This design was run with modified .lib files in place of the original ASAP7 PDK's. Gate delays, capacitances and power were changed (see the excerpt below), so these are not the results of the original ASAP7. The PDK's .lef, .gds and wire RC files are unchanged.

File: src/rtl/ascon_frame_sched.sv
// ascon_frame_sched: sequences one Ascon frame (init, AD, plaintext blocks, final block, tag) against a core handshake
module ascon_frame_sched #(
    parameter int MAX_BLOCKS     = 23,
    parameter int TIMEOUT_CYCLES = 1023
) (
    input  logic         clock_i,
    input  logic         reset_i,
    input  logic         start_i,
    input  logic [4:0]   nb_blocks_i,
    input  logic [127:0] key_i,
    input  logic [127:0] nonce_i,
    input  logic [63:0]  ad_i,
    input  logic [63:0]  pt_data_i,
    input  logic         pt_valid_i,
    output logic         pt_ready_o,
    output logic         init_o,
    output logic         associate_data_o,
    output logic         finalisation_o,
    output logic [63:0]  data_o,
    output logic         data_valid_o,
    output logic [127:0] key_o,
    output logic [127:0] nonce_o,
    input  logic         end_initialisation_i,
    input  logic         end_associate_i,
    input  logic [63:0]  cipher_i,
    input  logic         cipher_valid_i,
    input  logic         end_cipher_i,
    input  logic [127:0] tag_i,
    input  logic         end_tag_i,
    output logic [63:0]  ct_data_o,
    output logic         ct_valid_o,
    input  logic         ct_ready_i,
    output logic [127:0] tag_o,
    output logic         tag_valid_o,
    output logic         busy_o,
    output logic         err_o,
    output logic [1:0]   err_code_o
);
    typedef enum logic [3:0] {
        IDLE, INIT, WAIT_INIT, AD_SEND, WAIT_AD, PT_FETCH, PT_SEND, WAIT_CIPHER,
        CT_OUT, WAIT_END, FIN_SEND, WAIT_FCIPHER, FIN_CT_OUT, WAIT_TAG, ERROR
    } state_t;

    localparam int            TW    = $clog2(TIMEOUT_CYCLES + 1);
    localparam logic [5:0]    MAXB  = 6'(MAX_BLOCKS);
    localparam logic [TW-1:0] TLAST = TW'(TIMEOUT_CYCLES - 1);

    state_t        state, state_d;
    logic [63:0]   ad_r, pt_r, data_q;
    logic [4:0]    nb_r, blk_cnt;
    logic [TW-1:0] tmo;
    logic          end_flag, tag_flag;
    logic [127:0]  tag_h;
    logic          start_ok, in_wait, timed_out, end_seen, tag_seen, tag_done;

    assign init_o           = state == INIT;
    assign associate_data_o = state == AD_SEND;
    assign data_valid_o     = state inside {AD_SEND, PT_SEND, FIN_SEND};
    assign finalisation_o   = state inside {FIN_SEND, WAIT_FCIPHER, FIN_CT_OUT, WAIT_TAG};
    assign data_o           = associate_data_o ? ad_r : (data_valid_o ? pt_r : data_q);
    assign pt_ready_o       = state == PT_FETCH;
    assign ct_valid_o       = state inside {CT_OUT, FIN_CT_OUT};
    assign busy_o           = !(state inside {IDLE, ERROR});
    assign err_o            = state == ERROR;

    // next-state selection; a timeout only wins when no legitimate exit is taken that cycle
    always_comb begin
        start_ok  = ({1'b0, nb_blocks_i} >= 6'd1) && ({1'b0, nb_blocks_i} <= MAXB);
        in_wait   = state inside {WAIT_INIT, WAIT_AD, WAIT_CIPHER, WAIT_END, WAIT_FCIPHER, WAIT_TAG};
        timed_out = in_wait && tmo == TLAST;
        end_seen  = end_flag || end_cipher_i;
        tag_seen  = tag_flag || end_tag_i;
        state_d   = state;
        case (state)
            IDLE:         if (start_i) state_d = start_ok ? INIT : ERROR;
            INIT:         state_d = WAIT_INIT;
            WAIT_INIT:    if (end_initialisation_i) state_d = AD_SEND;
            AD_SEND:      state_d = WAIT_AD;
            WAIT_AD:      if (end_associate_i) state_d = PT_FETCH;
            PT_FETCH:     if (pt_valid_i) state_d = (blk_cnt + 5'd1 < nb_r) ? PT_SEND : FIN_SEND;
            PT_SEND:      state_d = WAIT_CIPHER;
            WAIT_CIPHER:  if (cipher_valid_i) state_d = CT_OUT;
            CT_OUT:       if (ct_ready_i) state_d = end_seen ? PT_FETCH : WAIT_END;
            WAIT_END:     if (end_seen) state_d = PT_FETCH;
            FIN_SEND:     state_d = WAIT_FCIPHER;
            WAIT_FCIPHER: if (cipher_valid_i) state_d = FIN_CT_OUT;
            FIN_CT_OUT:   if (ct_ready_i) state_d = tag_seen ? IDLE : WAIT_TAG;
            WAIT_TAG:     if (end_tag_i) state_d = IDLE;
            ERROR:        if (start_i) state_d = IDLE;
            default:      state_d = IDLE;
        endcase
        if (timed_out && state_d == state) state_d = ERROR;
        tag_done = (state == FIN_CT_OUT || state == WAIT_TAG) && state_d == IDLE;
    end

    // state register
    always_ff @(posedge clock_i) begin
        if (reset_i) state <= IDLE;
        else state <= state_d;
    end

    // datapath: frame parameters, data words, sticky end/tag flags, counters and error code
    always_ff @(posedge clock_i) begin
        if (reset_i) begin
            key_o       <= '0;
            nonce_o     <= '0;
            ad_r        <= '0;
            nb_r        <= '0;
            pt_r        <= '0;
            data_q      <= '0;
            ct_data_o   <= '0;
            tag_o       <= '0;
            tag_h       <= '0;
            tag_valid_o <= 1'b0;
            blk_cnt     <= '0;
            tmo         <= '0;
            end_flag    <= 1'b0;
            tag_flag    <= 1'b0;
            err_code_o  <= 2'b00;
        end else begin
            data_q      <= data_o;
            tag_valid_o <= tag_done;
            tmo         <= (state_d == state && in_wait) ? tmo + 1'b1 : '0;
            if (state == IDLE && start_i && start_ok) begin
                key_o   <= key_i;
                nonce_o <= nonce_i;
                ad_r    <= ad_i;
                nb_r    <= nb_blocks_i;
            end
            if (state == IDLE) blk_cnt <= '0;
            else if (state == PT_FETCH && pt_valid_i) begin
                pt_r    <= pt_data_i;
                blk_cnt <= blk_cnt + 5'd1;
            end
            if ((state == WAIT_CIPHER || state == WAIT_FCIPHER) && cipher_valid_i) ct_data_o <= cipher_i;
            if (state == IDLE || state_d == PT_FETCH) end_flag <= 1'b0;
            else if ((state == WAIT_CIPHER || state == CT_OUT) && end_cipher_i) end_flag <= 1'b1;
            if (state == IDLE || state_d == IDLE) tag_flag <= 1'b0;
            else if ((state == WAIT_FCIPHER || state == FIN_CT_OUT) && end_tag_i) begin
                tag_flag <= 1'b1;
                tag_h    <= tag_i;
            end
            if (tag_done) tag_o <= tag_flag ? tag_h : tag_i;
            if (state == IDLE && start_i && !start_ok) err_code_o <= 2'b01;
            else if (in_wait && state_d == ERROR) err_code_o <= 2'b10;
            else if (state == ERROR && start_i) err_code_o <= 2'b00;
        end
    end
endmodule

File: config.mk
export PLATFORM = asap7
export DESIGN_NAME = ascon_frame_sched
export DESIGN_NICKNAME = d
export VERILOG_FILES = /design/src/rtl/ascon_frame_sched.sv
export SDC_FILE = /design/constraint.sdc
export NUM_CORES = 2
export LEC_CHECK = 0
export BUFFER_PORTS_ARGS = -buffer_cell BUFx2_ASAP7_75t_R
export CAP_MARGIN = 20
export CORE_MARGIN = 1
export CORE_UTILIZATION = 25
export CORNER = WC
export DETAILED_ROUTE_END_ITERATION = 10
export MAX_ROUTING_LAYER = M5
export PLACE_DENSITY_LB_ADDON = 0.3
export SLEW_MARGIN = 40
export SYNTH_ARGS = -nofsm -noshare
export SYNTH_HDL_FRONTEND = slang
export SYNTH_SLANG_ARGS = --single-unit
export WC_NLDM_LIB_FILES = /design/modified/asap7sc7p5t_AO_RVT_SS_nldm_211120.lib /design/modified/asap7sc7p5t_INVBUF_RVT_SS_nldm_220122.lib /design/modified/asap7sc7p5t_OA_RVT_SS_nldm_211120.lib /design/modified/asap7sc7p5t_SIMPLE_RVT_SS_nldm_211120.lib /design/modified/asap7sc7p5t_SEQ_RVT_SS_nldm_220123.lib
File: constraint.sdc
# times in ps, capacitances in fF
create_clock -name clock_i -period 810 [get_ports clock_i]
set_input_delay 162 -clock clock_i [delete_from_list [all_inputs] [get_ports clock_i]]
set_output_delay 162 -clock clock_i [all_outputs]
set_load 2 [all_outputs]
File: asap7_excerpts/config.mk
# Excerpt of asap7/config.mk
# The design's config.mk overrides what is set with ?=.
export DONT_USE_CELLS          = *x1p*_ASAP7* *xp*_ASAP7*
export DONT_USE_CELLS          += SDF* ICG*
export PLACE_DENSITY ?= 0.60
export MIN_ROUTING_LAYER       ?= M2
export MIN_CLK_ROUTING_LAYER   ?= M4
export MAX_ROUTING_LAYER       ?= M7
File: asap7_excerpts/tech.lef
# Excerpt of asap7/lef/asap7_tech_1x_201209.lef
LAYER M1
  TYPE ROUTING ;
  DIRECTION VERTICAL ;
  PITCH 0.036 ;
  WIDTH 0.018 ;
END M1
LAYER M2
  TYPE ROUTING ;
  DIRECTION HORIZONTAL ;
  WIDTH 0.018 ;
  PITCH 0.045 0.036 ;
END M2
LAYER M3
  TYPE ROUTING ;
  DIRECTION VERTICAL ;
  PITCH 0.036 ;
  WIDTH 0.018 ;
END M3
LAYER M4
  TYPE ROUTING ;
  DIRECTION HORIZONTAL ;
  PITCH 0.048 ;
  WIDTH 0.024 ;
END M4
LAYER M5
  TYPE ROUTING ;
  DIRECTION VERTICAL ;
  PITCH 0.048 ;
  WIDTH 0.024 ;
END M5
LAYER M6
  TYPE ROUTING ;
  DIRECTION HORIZONTAL ;
  PITCH 0.064 ;
  WIDTH 0.032 ;
END M6
LAYER M7
  TYPE ROUTING ;
  DIRECTION VERTICAL ;
  PITCH 0.064 ;
  WIDTH 0.032 ;
  TYPE ROUTING ;
  DIRECTION VERTICAL ;
END M7
# Excerpt of asap7/lef/asap7sc7p5t_28_R_1x_220121a.lef
SITE asap7sc7p5t
  CLASS CORE ;
  SIZE 0.054 BY 0.270 ;
END asap7sc7p5t
File: asap7_excerpts/setRC.tcl
# Excerpt of asap7/setRC.tcl
# kohm/um and fF/um, for estimates until the routed wires are extracted.
set_layer_rc -layer M2 -resistance 4.62311E-02 -capacitance 1.84542E-01
set_layer_rc -layer M3 -resistance 3.63251E-02 -capacitance 1.53955E-01
set_layer_rc -layer M4 -resistance 2.03083E-02 -capacitance 1.89434E-01
set_layer_rc -layer M5 -resistance 1.93005E-02 -capacitance 1.71593E-01
set_layer_rc -layer M6 -resistance 1.18619E-02 -capacitance 1.76146E-01
set_layer_rc -layer M7 -resistance 1.25311E-02 -capacitance 1.47030E-01
set_wire_rc -signal -resistance 3.23151E-02 -capacitance 1.73323E-01
set_wire_rc -clock -resistance 5.13971E-02 -capacitance 1.44549E-01
File: asap7_excerpts/modified/cells.lib
/* modified .lib: these are not the original PDK's values */
/* Excerpt of the modified library that the flow read. Cells: for some kinds of gate, the type with
   the most total area after synthesis. It also covers part of the worst setup path after layout.
   Some of that path's arcs have their delay table, with only the index points near the path's slews
   and loads. Further tables are examples, with their first few index points only. Units and nominal
   conditions, the same in each file, are given once. Everything else is left out. */
/* /design/modified/asap7sc7p5t_AO_RVT_SS_nldm_211120.lib (modified) */
library (asap7sc7p5t_AO_RVT_SS_nldm_211120) {
  delay_model : table_lookup;
  capacitive_load_unit (1,ff);
  leakage_power_unit : "1pW";
  time_unit : "1ps";
  voltage_unit : "1V";
  nom_voltage : 0.63;
  lu_table_template (delay_template_7x7_x1) {
    variable_1 : input_net_transition;
    variable_2 : total_output_net_capacitance;
  }
  cell (AO21x1_ASAP7_75t_R) {
    area : 0.08748;
    leakage_power () {
      value : 3558.12;
    }
    pin (Y) {
      direction : output;
      function : "(A1 * A2) + (B)";
    }
    pin (A1) {
      direction : input;
      capacitance : 0.581392;
    }
    pin (A2) {
      direction : input;
      capacitance : 0.596925;
    }
    pin (B) {
      direction : input;
      capacitance : 0.597929;
    }
  }
  cell (AOI21x1_ASAP7_75t_R) {
    area : 0.11664;
    pin (Y) {
      direction : output;
      function : "(!A1 * !B) + (!A2 * !B)";
      timing () {
        related_pin : "A2";
        timing_sense : negative_unate;
        timing_type : combinational;
        cell_rise (delay_template_7x7_x1) {
          index_1 ("10, 20");
          index_2 ("1.44, 2.88");
          values ( \
            "16.0755, 23.146", \
            "18.0518, 25.1645" \
          );
        }
      }
    }
    pin (A1) {
      direction : input;
      capacitance : 1.16328;
    }
    pin (A2) {
      direction : input;
      capacitance : 1.00045;
    }
    pin (B) {
      direction : input;
      capacitance : 1.20498;
    }
  }
}
/* /design/modified/asap7sc7p5t_INVBUF_RVT_SS_nldm_220122.lib (modified) */
library (asap7sc7p5t_INVBUF_RVT_SS_nldm_211120) {
  lu_table_template (delay_template_7x7_x1) {
    variable_1 : input_net_transition;
    variable_2 : total_output_net_capacitance;
  }
  cell (BUFx2_ASAP7_75t_R) {
    area : 0.0729;
    leakage_power () {
      value : 2470.53;
    }
    pin (Y) {
      direction : output;
      function : "A";
    }
    pin (A) {
      direction : input;
      capacitance : 0.511565;
    }
  }
  cell (BUFx3_ASAP7_75t_R) {
    area : 0.08748;
    pin (Y) {
      direction : output;
      function : "A";
      timing () {
        related_pin : "A";
        timing_sense : positive_unate;
        timing_type : combinational;
        cell_fall (delay_template_7x7_x1) {
          index_1 ("40, 80");
          index_2 ("2.88, 5.76, 11.52");
          values ( \
            "42.8275, 48.8434, 59.4398", \
            "54.3998, 60.6792, 71.5123" \
          );
        }
      }
    }
    pin (A) {
      direction : input;
      capacitance : 0.593584;
    }
  }
  cell (BUFx8_ASAP7_75t_R) {
    area : 0.17496;
    pin (Y) {
      direction : output;
      function : "A";
      timing () {
        related_pin : "A";
        timing_sense : positive_unate;
        timing_type : combinational;
        cell_fall (delay_template_7x7_x1) {
          index_1 ("40, 80, 160");
          index_2 ("23.04, 46.08");
          values ( \
            "68.457, 84.8316", \
            "83.0489, 99.4566", \
            "104.801, 121.718" \
          );
        }
      }
    }
    pin (A) {
      direction : input;
      capacitance : 0.803759;
    }
  }
  cell (INVx1_ASAP7_75t_R) {
    area : 0.04374;
    leakage_power () {
      value : 912.234;
    }
    pin (Y) {
      direction : output;
      function : "!A";
      timing () {
        related_pin : "A";
        timing_sense : negative_unate;
        timing_type : combinational;
        cell_rise (delay_template_7x7_x1) {
          index_1 ("5, 10");
          index_2 ("0.72, 1.44, 2.88");
          values ( \
            "6.95522, 10.2363, 16.7151", \
            "8.19385, 11.4976, 17.9838" \
          );
        }
      }
    }
    pin (A) {
      direction : input;
      capacitance : 0.61928;
    }
  }
}
/* /design/modified/asap7sc7p5t_OA_RVT_SS_nldm_211120.lib (modified) */
library (asap7sc7p5t_OA_RVT_SS_nldm_211120) {
  lu_table_template (delay_template_7x7_x1) {
    variable_1 : input_net_transition;
    variable_2 : total_output_net_capacitance;
  }
  power_lut_template (power_template_7x7_x1) {
    variable_1 : input_transition_time;
    variable_2 : total_output_net_capacitance;
  }
  cell (OA211x2_ASAP7_75t_R) {
    area : 0.11664;
    leakage_power () {
      value : 5319.99;
    }
    pin (Y) {
      direction : output;
      function : "(A1 * B * C) + (A2 * B * C)";
      internal_power () {
        related_pin : "C";
        when : "(!A1 * A2 * B)";
        rise_power (power_template_7x7_x1) {
          index_1 ("5, 10, 20");
          index_2 ("1.44, 2.88, 5.76");
          values ( \
            "0.144204, 0.147983, 0.153356", \
            "0.143526, 0.147316, 0.152739", \
            "0.142332, 0.146423, 0.15177" \
          );
        }
      }
    }
    pin (A1) {
      direction : input;
      capacitance : 0.529446;
    }
    pin (A2) {
      direction : input;
      capacitance : 0.563242;
    }
    pin (B) {
      direction : input;
      capacitance : 0.426982;
    }
    pin (C) {
      direction : input;
      capacitance : 0.438933;
    }
  }
  cell (OA21x2_ASAP7_75t_R) {
    area : 0.10206;
    pin (Y) {
      direction : output;
      function : "(A1 * B) + (A2 * B)";
      timing () {
        related_pin : "A1";
        timing_sense : positive_unate;
        timing_type : combinational;
        cell_fall (delay_template_7x7_x1) {
          index_1 ("20, 40");
          index_2 ("2.88, 5.76, 11.52");
          values ( \
            "39.7717, 47.4095, 60.7374", \
            "43.9176, 51.5618, 64.834" \
          );
        }
      }
    }
    pin (A1) {
      direction : input;
      capacitance : 0.600216;
    }
    pin (A2) {
      direction : input;
      capacitance : 0.635221;
    }
    pin (B) {
      direction : input;
      capacitance : 0.621981;
    }
  }
}
/* /design/modified/asap7sc7p5t_SIMPLE_RVT_SS_nldm_211120.lib (modified) */
library (asap7sc7p5t_SIMPLE_RVT_SS_nldm_211120) {
  lu_table_template (delay_template_7x7_x1) {
    variable_1 : input_net_transition;
    variable_2 : total_output_net_capacitance;
  }
  power_lut_template (power_template_7x7_x1) {
    variable_1 : input_transition_time;
    variable_2 : total_output_net_capacitance;
  }
  cell (AND2x2_ASAP7_75t_R) {
    area : 0.08748;
    leakage_power () {
      value : 4358.83;
    }
    pin (Y) {
      direction : output;
      function : "(A * B)";
      timing () {
        related_pin : "B";
        timing_sense : positive_unate;
        timing_type : combinational;
        cell_fall (delay_template_7x7_x1) {
          index_1 ("20, 40, 80");
          index_2 ("2.88, 5.76");
          values ( \
            "39.1776, 47.3155", \
            "46.435, 54.4805", \
            "58.2315, 66.6055" \
          );
        }
      }
    }
    pin (A) {
      direction : input;
      capacitance : 0.487771;
    }
    pin (B) {
      direction : input;
      capacitance : 0.534523;
    }
  }
  cell (NAND2x1_ASAP7_75t_R) {
    area : 0.08748;
    leakage_power () {
      value : 1744.03;
    }
    pin (Y) {
      direction : output;
      function : "(!A) + (!B)";
      timing () {
        related_pin : "A";
        timing_sense : negative_unate;
        timing_type : combinational;
        cell_rise (delay_template_7x7_x1) {
          index_1 ("5, 10, 20");
          index_2 ("0.72, 1.44");
          values ( \
            "8.60483, 11.3333", \
            "9.55001, 12.3019", \
            "11.5837, 14.3189" \
          );
        }
      }
      internal_power () {
        related_pin : "B";
        rise_power (power_template_7x7_x1) {
          index_1 ("5, 10");
          index_2 ("0.72, 1.44");
          values ( \
            "0.148641, 0.15329", \
            "0.142536, 0.148357" \
          );
        }
      }
    }
    pin (A) {
      direction : input;
      capacitance : 1.05438;
    }
    pin (B) {
      direction : input;
      capacitance : 1.05387;
    }
  }
  cell (NOR2x1_ASAP7_75t_R) {
    area : 0.08748;
    leakage_power () {
      value : 2745.64;
    }
    pin (Y) {
      direction : output;
      function : "(!A * !B)";
      timing () {
        related_pin : "A";
        timing_sense : negative_unate;
        timing_type : combinational;
        cell_rise (delay_template_7x7_x1) {
          index_1 ("5, 10");
          index_2 ("0.72, 1.44");
          values ( \
            "9.76129, 13.0164", \
            "10.9038, 14.183" \
          );
        }
      }
    }
    pin (A) {
      direction : input;
      capacitance : 0.949607;
    }
    pin (B) {
      direction : input;
      capacitance : 0.965211;
    }
  }
  cell (OR3x1_ASAP7_75t_R) {
    area : 0.08748;
    leakage_power () {
      value : 3064.44;
    }
    pin (Y) {
      direction : output;
      function : "(A) + (B) + (C)";
      timing () {
        related_pin : "A";
        timing_sense : positive_unate;
        timing_type : combinational;
        cell_rise (delay_template_7x7_x1) {
          index_1 ("5, 10, 20");
          index_2 ("0.72, 1.44");
          values ( \
            "18.8658, 23.6451", \
            "20.5761, 25.379", \
            "23.9869, 28.7643" \
          );
        }
      }
    }
    pin (A) {
      direction : input;
      capacitance : 0.79631;
    }
    pin (B) {
      direction : input;
      capacitance : 0.740809;
    }
    pin (C) {
      direction : input;
      capacitance : 0.741565;
    }
  }
  cell (XNOR2x2_ASAP7_75t_R) {
    area : 0.16038;
    leakage_power () {
      value : 8790.29;
    }
    pin (Y) {
      direction : output;
      function : "(A * B) + (!A * !B)";
      timing () {
        related_pin : "A";
        timing_sense : positive_unate;
        timing_type : combinational;
        when : "B";
        cell_rise (delay_template_7x7_x1) {
          index_1 ("5, 10");
          index_2 ("1.44, 2.88");
          values ( \
            "27.392, 32.4472", \
            "28.5288, 33.5858" \
          );
        }
      }
    }
    pin (A) {
      direction : input;
      capacitance : 1.04654;
    }
    pin (B) {
      direction : input;
      capacitance : 0.996198;
    }
  }
}
/* /design/modified/asap7sc7p5t_SEQ_RVT_SS_nldm_220123.lib (modified) */
library (asap7sc7p5t_SEQ_RVT_SS_nldm_220123) {
  lu_table_template (delay_template_7x7) {
    variable_1 : input_net_transition;
    variable_2 : total_output_net_capacitance;
  }
  power_lut_template (passive_power_template_7x1) {
    variable_1 : input_transition_time;
  }
  cell (DFFHQNx1_ASAP7_75t_R) {
    area : 0.2916;
    leakage_power () {
      value : 3935.3;
    }
    pin (QN) {
      direction : output;
      function : "IQN";
    }
    pin (CLK) {
      direction : input;
      capacitance : 0.602961;
      internal_power () {
        when : "(!D * !QN)";
        fall_power (passive_power_template_7x1) {
          index_1 ("5, 10, 20");
          values ( \
            "0.406172, 0.404279, 0.400592" \
          );
        }
      }
    }
    pin (D) {
      direction : input;
      capacitance : 0.70838;
    }
    ff (IQN,IQNN) {
      clocked_on : "CLK";
      next_state : "!D";
    }
  }
  cell (DFFHQNx2_ASAP7_75t_R) {
    area : 0.30618;
    pin (QN) {
      direction : output;
      function : "IQN";
      timing () {
        related_pin : "CLK";
        timing_sense : non_unate;
        timing_type : rising_edge;
        cell_fall (delay_template_7x7) {
          index_1 ("20, 40");
          index_2 ("5.76, 11.52, 23.04");
          values ( \
            "105.579, 124.592, 154.725", \
            "111.784, 130.802, 160.943" \
          );
        }
      }
    }
    pin (CLK) {
      direction : input;
      capacitance : 0.60503;
    }
    pin (D) {
      direction : input;
      capacitance : 0.708858;
    }
    ff (IQN,IQNN) {
      clocked_on : "CLK";
      next_state : "!D";
    }
  }
}
(results with the modified .lib)
# Use of the excerpt's cells after synthesis
# synth_cells_by_type
cell_type	count	area_um2
DFFHQNx1	797	232.405
OA211x2	716	83.514
NAND2x1	662	57.912
INVx1	473	20.689
BUFx2	281	20.485
AND2x2	203	17.758
OA21x2	136	13.880
NOR2x1	142	12.422
AO21x1	139	12.160
AOI21x1	67	7.815
BUFx3	22	1.925
OR3x1	14	1.225
XNOR2x2	7	1.123
other types (24)	99	13.486
all cells	3758	496.799

# Slew, load and delay along the final worst setup path
# Extracted parasitics: loads include the wires, and delays are computed at the effective capacitance, not at the whole load.
# layout_path_start
path_type	register to output
launch_clock_arrival_ps	144.1
# layout_path_arcs
cell_type	pins	edges	wire_delay_in_ps	input_slew_ps	fanout	output_load_fF	cell_delay_ps	t_out_ps
DFFHQNx2	CLK -> QN	rise -> fall	0.0	23.7	8	6.62	109.0	253.0
BUFx3	A -> Y	fall -> fall	1.1	63.4	14	11.42	65.3	319.5
AND2x2	B -> Y	fall -> fall	2.4	51.5	4	2.98	50.0	371.9
OA21x2	A1 -> Y	fall -> fall	0.2	24.1	8	7.40	51.1	423.2
BUFx8	A -> Y	fall -> fall	2.3	44.3	38	35.50	71.3	496.7
AO21x1	A2 -> Y	fall -> fall	15.1	83.2	1	1.28	38.8	550.7
AOI21x1	A2 -> Y	fall -> rise	0.2	17.5	2	2.55	22.9	573.8
BUFx2	A -> Y	rise -> rise	0.5	42.3	1	2.26	42.6	616.9
# layout_path_end
t_arrival_ps	617.1
t_required_ps	648.0
slack_ps	30.9

(results with the modified .lib)
==> impl_results.html <==
<table>
<tr><th>Metric</th><th>Value</th></tr>
<tr><th colspan="2">Die</th></tr>
<tr><td>Area of the core</td><td>approximately 2000 um^2</td></tr>
<tr><td>IO Count</td><td>1114</td></tr>
<tr><td>Placement row count</td><td>164</td></tr>
<tr><td>Floorplan die width</td><td>46.6 um</td></tr>
<tr><td>Die area</td><td>2170 um^2</td></tr>
<tr><td>Starting utilization of the core area</td><td>around a quarter</td></tr>
<tr><td>Overall die height</td><td>46.6 um</td></tr>
<tr><th colspan="2">Routing</th></tr>
<tr><td>Post-DRT Antenna Nets</td><td>0</td></tr>
<tr><td>Vias per Instance</td><td>between 7 and 8</td></tr>
<tr><td>WL M4</td><td>2030 um</td></tr>
<tr><td>M2 layer wirelength in the final routing</td><td>5770 um</td></tr>
<tr><td>Detailed-routed wire length on M3</td><td>~6900 um</td></tr>
<tr><td>Drt first pass iters</td><td>4</td></tr>
<tr><td>Via count</td><td>37900</td></tr>
<tr><td>Average wire length per cell after detail routing</td><td>a little over 3 um</td></tr>
<tr><td>Top metal layer carrying routed signals</td><td>M5</td></tr>
<tr><td>Iteration-0 DRC Markers</td><td>930</td></tr>
<tr><td>Residual DRC</td><td>0</td></tr>
<tr><td>Routed wire length</td><td>15800 um</td></tr>
<tr><th colspan="2">Yosys</th></tr>
<tr><td>Mean instance size in the synthesized netlist</td><td>0.132 um^2</td></tr>
<tr><td>Sequential area share after synthesis</td><td>between 40% and 50%</td></tr>
<tr><td>Distinct cell type count of the synthesized netlist</td><td>37</td></tr>
<tr><td>Yosys Warn Count</td><td>1</td></tr>
<tr><td>Cell area after technology mapping</td><td>around 500 um^2</td></tr>
<tr><td>Most used standard cells in the synthesized netlist</td><td>DFFHQNx1_ASAP7_75t_R, OA211x2_ASAP7_75t_R, NAND2x1_ASAP7_75t_R</td></tr>
<tr><td>Cell types with the largest area share after synthesis</td><td>DFFHQNx1_ASAP7_75t_R, OA211x2_ASAP7_75t_R, NAND2x1_ASAP7_75t_R</td></tr>
<tr><td>Async set-or-reset flop fraction in the synthesized netlist</td><td>0%</td></tr>
<tr><td>Syn Inst Count</td><td>3758</td></tr>
<tr><td>Main flop type after synthesis</td><td>DFFHQNx1_ASAP7_75t_R</td></tr>
<tr><td>Count of state elements after synthesis</td><td>797</td></tr>
<tr><td>Dominant cell type by area after synthesis</td><td>DFFHQNx1_ASAP7_75t_R</td></tr>
<tr><td>Most common cell in the synthesized netlist</td><td>DFFHQNx1_ASAP7_75t_R</td></tr>
<tr><td>Synth top area share</td><td>46.8%</td></tr>
<tr><td>Synthesized netlist net count</td><td>4349</td></tr>
<tr><th colspan="2">Hold path</th></tr>
<tr><td>Hold WC Path Type</td><td>primary input to flip-flop</td></tr>
<tr><td>Worst Hold Path Cells</td><td>2</td></tr>
<tr><td>Start point of the worst hold path</td><td>key_i[33]</td></tr>
<tr><td>Sink of the worst hold path</td><td>key_o[33]$_SDFFE_PP0P_</td></tr>
<tr><th colspan="2">Global routing</th></tr>
<tr><td>Maximum number of pins on one net before global-route repair</td><td>90</td></tr>
<tr><td>Wire length of the first global-routing pass</td><td>22000 um</td></tr>
<tr><td>Number of global-route vias before repair</td><td>between 30000 and 40000</td></tr>
<tr><td>Remaining global-route overflow</td><td>0</td></tr>
<tr><td>Total track usage</td><td>10.8%</td></tr>
<tr><th colspan="2">Outcome</th></tr>
<tr><td>Outcome</td><td>finished, final reports clean</td></tr>
<tr><th colspan="2">STA</th></tr>
<tr><td>Max Fclk</td><td>1280 MHz</td></tr>
<tr><td>Post-layout minimum cycle time</td><td>779 ps</td></tr>
<tr><td>Unrepaired setup endpoints after global routing</td><td>no</td></tr>
<tr><td>Final Max Slew Viols</td><td>0</td></tr>
<tr><td>Slew at the pin with the worst max-slew slack</td><td>184 ps</td></tr>
<tr><td>Final TNS setup</td><td>0 ps</td></tr>
<tr><td>Slew headroom</td><td>between 40 and 50%</td></tr>
<tr><td>Setup skew after layout</td><td>20.8 ps</td></tr>
<tr><td># setup viols final</td><td>0</td></tr>
<tr><td>Number of hold violations in the final report</td><td>0</td></tr>
<tr><td>Post-route fraction of the period consumed by the critical path</td><td>96.2%</td></tr>
<tr><th colspan="2">Critical path</th></tr>
<tr><td>Critical Path Sink Type</td><td>output port</td></tr>
<tr><td>Worst-path fanout max</td><td>38</td></tr>
<tr><td>Worst Path Arrival</td><td>about 620 ps</td></tr>
<tr><td>Startpoint of the lowest-slack register-to-register path</td><td>state[3]$_SDFF_PP0_</td></tr>
<tr><td>Sort of element at the start of the critical path</td><td>flip-flop</td></tr>
<tr><td>Path depth of the worst reg2reg path</td><td>10</td></tr>
<tr><td>R2R Setup Slk</td><td>138 ps</td></tr>
<tr><td>Worst endpoint required time</td><td>648 ps</td></tr>
<tr><td>Critical path class</td><td>flip-flop to output port</td></tr>
<tr><td>Terminus of the critical flop-to-flop path</td><td>tag_o[118]$_SDFFE_PP0P_</td></tr>
<tr><th colspan="2">Placement</th></tr>
<tr><td>Placer Congestion</td><td>0.696</td></tr>
<tr><td>Count of buffers inserted at the top-level ports</td><td>1113</td></tr>
<tr><td>Final HPWL from detailed placement</td><td>between 10000 and 15000 um</td></tr>
<tr><td>Cell area reported after detailed placement</td><td>approximately 580 um^2</td></tr>
<tr><th colspan="2">Cells and area</th></tr>
<tr><td>Synthesis-to-finish area growth</td><td>23.3%</td></tr>
<tr><td>Number of antenna cells inserted</td><td>0</td></tr>
<tr><td>Fillers</td><td>approximately 8900</td></tr>
<tr><td>Area used by multi-input combinational logic</td><td>217 um^2</td></tr>
<tr><td>Total area of sequential cells</td><td>roughly 230 um^2</td></tr>
<tr><td>Layout net count</td><td>5325</td></tr>
<tr><td>Post-route cell area</td><td>613 um^2</td></tr>
<tr><td>Fraction of layout instances using a drive strength above 1</td><td>50.9%</td></tr>
<tr><th colspan="2">CTS</th></tr>
<tr><td>Clk sinks</td><td>797</td></tr>
<tr><td>Clock buffer count from CTS</td><td>between 50 and 60</td></tr>
<tr><td>Worst-Skew Late Latency</td><td>148 ps</td></tr>
<tr><td>Register clock-pin slew on the reported worst setup and hold paths</td><td>about 28 ps</td></tr>
<tr><td>Longest Clk Path Bufs</td><td>3</td></tr>
<tr><td>TritonCTS clock tree</td><td>done</td></tr>
<tr><td>H-tree level count</td><td>2</td></tr>
<tr><td>Root buffer selected by CTS</td><td>BUFx16f_ASAP7_75t_R</td></tr>
<tr><th colspan="2">Power and ir drop</th></tr>
<tr><td>Leakage power summed over all cells</td><td>about 15 uW</td></tr>
<tr><td>Maximum vdd drop</td><td>around 1.9 mV</td></tr>
<tr><td>Power density normalized to cell area</td><td>roughly 4600 nW/um^2</td></tr>
<tr><th colspan="2">Flow run</th></tr>
<tr><td>MaxCap Viol Count</td><td>0</td></tr>
</table>
-- what timing repair did --
action,CTS,global route
gates resized for setup,11,7
setup buffers,2,5
hold buffers,0,0
setup endpoints to repair,59,30
-- sequential cells by signal, indices dropped and copies added, names as in the netlist --
signal	flops
key_o	128
nonce_o	128
tag_h	128
tag_o	128
ad_r	64
ct_data_o	64
data_q	64
pt_r	64
tmo	10
blk_cnt	5
nb_r	5
state	4
err_code_o	2
end_flag	1
tag_flag	1
tag_valid_o	1
-- cells in the final DEF (no fill, tap or decap), types with 4 or more instances in the layout --
master,n
BUFx2_ASAP7_75t_R,1142
DFFHQNx1_ASAP7_75t_R,794
OA211x2_ASAP7_75t_R,716
NAND2x1_ASAP7_75t_R,662
INVx1_ASAP7_75t_R,468
AND2x2_ASAP7_75t_R,203
NOR2x1_ASAP7_75t_R,142
AO21x1_ASAP7_75t_R,138
OA21x2_ASAP7_75t_R,136
AOI21x1_ASAP7_75t_R,67
BUFx24_ASAP7_75t_R,47
BUFx6f_ASAP7_75t_R,32
BUFx16f_ASAP7_75t_R,29
BUFx3_ASAP7_75t_R,24
AND3x1_ASAP7_75t_R,16
BUFx5_ASAP7_75t_R,14
INVx2_ASAP7_75t_R,13
OR3x1_ASAP7_75t_R,13
OR4x1_ASAP7_75t_R,12
INVx3_ASAP7_75t_R,11
INVx4_ASAP7_75t_R,9
AND4x1_ASAP7_75t_R,9
OAI21x1_ASAP7_75t_R,9
BUFx12f_ASAP7_75t_R,8
XNOR2x2_ASAP7_75t_R,7
OR2x2_ASAP7_75t_R,5
XOR2x2_ASAP7_75t_R,5
INVx5_ASAP7_75t_R,4
-- final cells by class --
| cell class | instances | share of cell area (%) |
|---|---|---|
| well taps | 411 | 1.96 |
| clock inverters | 37 | 0.795 |
| clock buffers | 60 | 3.73 |
| flip-flops and latches | 797 | 37.9 |
| repair buffers | 1245 | 16.7 |
| inverters | 474 | 3.41 |
| multi-input cells | 2164 | 35.5 |
-- worst max path at each step --
stage	cells after the start	end	startpoint
floorplan	10	tag_h[100]$_SDFFE_PP0P_	nb_blocks_i[3]
global route	7	data_o[41]	state[2]$_SDFF_PP0_
detailed placement	10	tag_h[93]$_SDFFE_PP0P_	nb_blocks_i[3]
global placement	7	key_o[105]$_SDFFE_PP0P_	nb_blocks_i[3]
finish	7	data_o[28]	state[2]$_SDFF_PP0_
CTS	7	data_o[41]	state[2]$_SDFF_PP0_
-- where the power goes --
part	internal, uW	switching (uW)
combinational	371	436
sequential	1010	83.1
clock	444	433
total	1830	952
-- critical path: stages (launching register included) --
cell                  delay, ps
DFFHQNx2_ASAP7_75t_R        109
BUFx3_ASAP7_75t_R            65
AND2x2_ASAP7_75t_R           50
OA21x2_ASAP7_75t_R           51
BUFx8_ASAP7_75t_R            71
AO21x1_ASAP7_75t_R           39
AOI21x1_ASAP7_75t_R          23
BUFx2_ASAP7_75t_R            43
-- cell families after synthesis --
kind of cell	synth area share, %
compound gates	24.3
simple gates	19.0
flops	46.8
buf+inv	9.51
xor+xnor	0.387
-- metal layers --
layer	GRT usage (%)	up-vias
M3	15.5	2505
M4	4.76	704
M1	-	14400
M7	-	-
M6	-	0
M5	3.24	0
M2	17.6	20300
-- metrics by stage --
step | hold WS (ps) | utilization (%) | instances | power [uW] | setup slack [ps]
6_report | 57.1 | 31.1 | 5188 | 2800 | 30.9
5_1_grt | 40.9 | 31.1 | 5188 | 2890 | 2.50
4_1_cts | 33.3 | 30.6 | 5156 | 2800 | 1.56
3_5_place_dp | 82.7 | 29.2 | 5057 | 1930 | 44.7
3_3_place_gp | 81.5 | 29.0 | 5045 | 1920 | 41.5
2_1_floorplan | 71.1 | - | 3758 | 1700 | 180
Power figures use the tool's default switching activity.
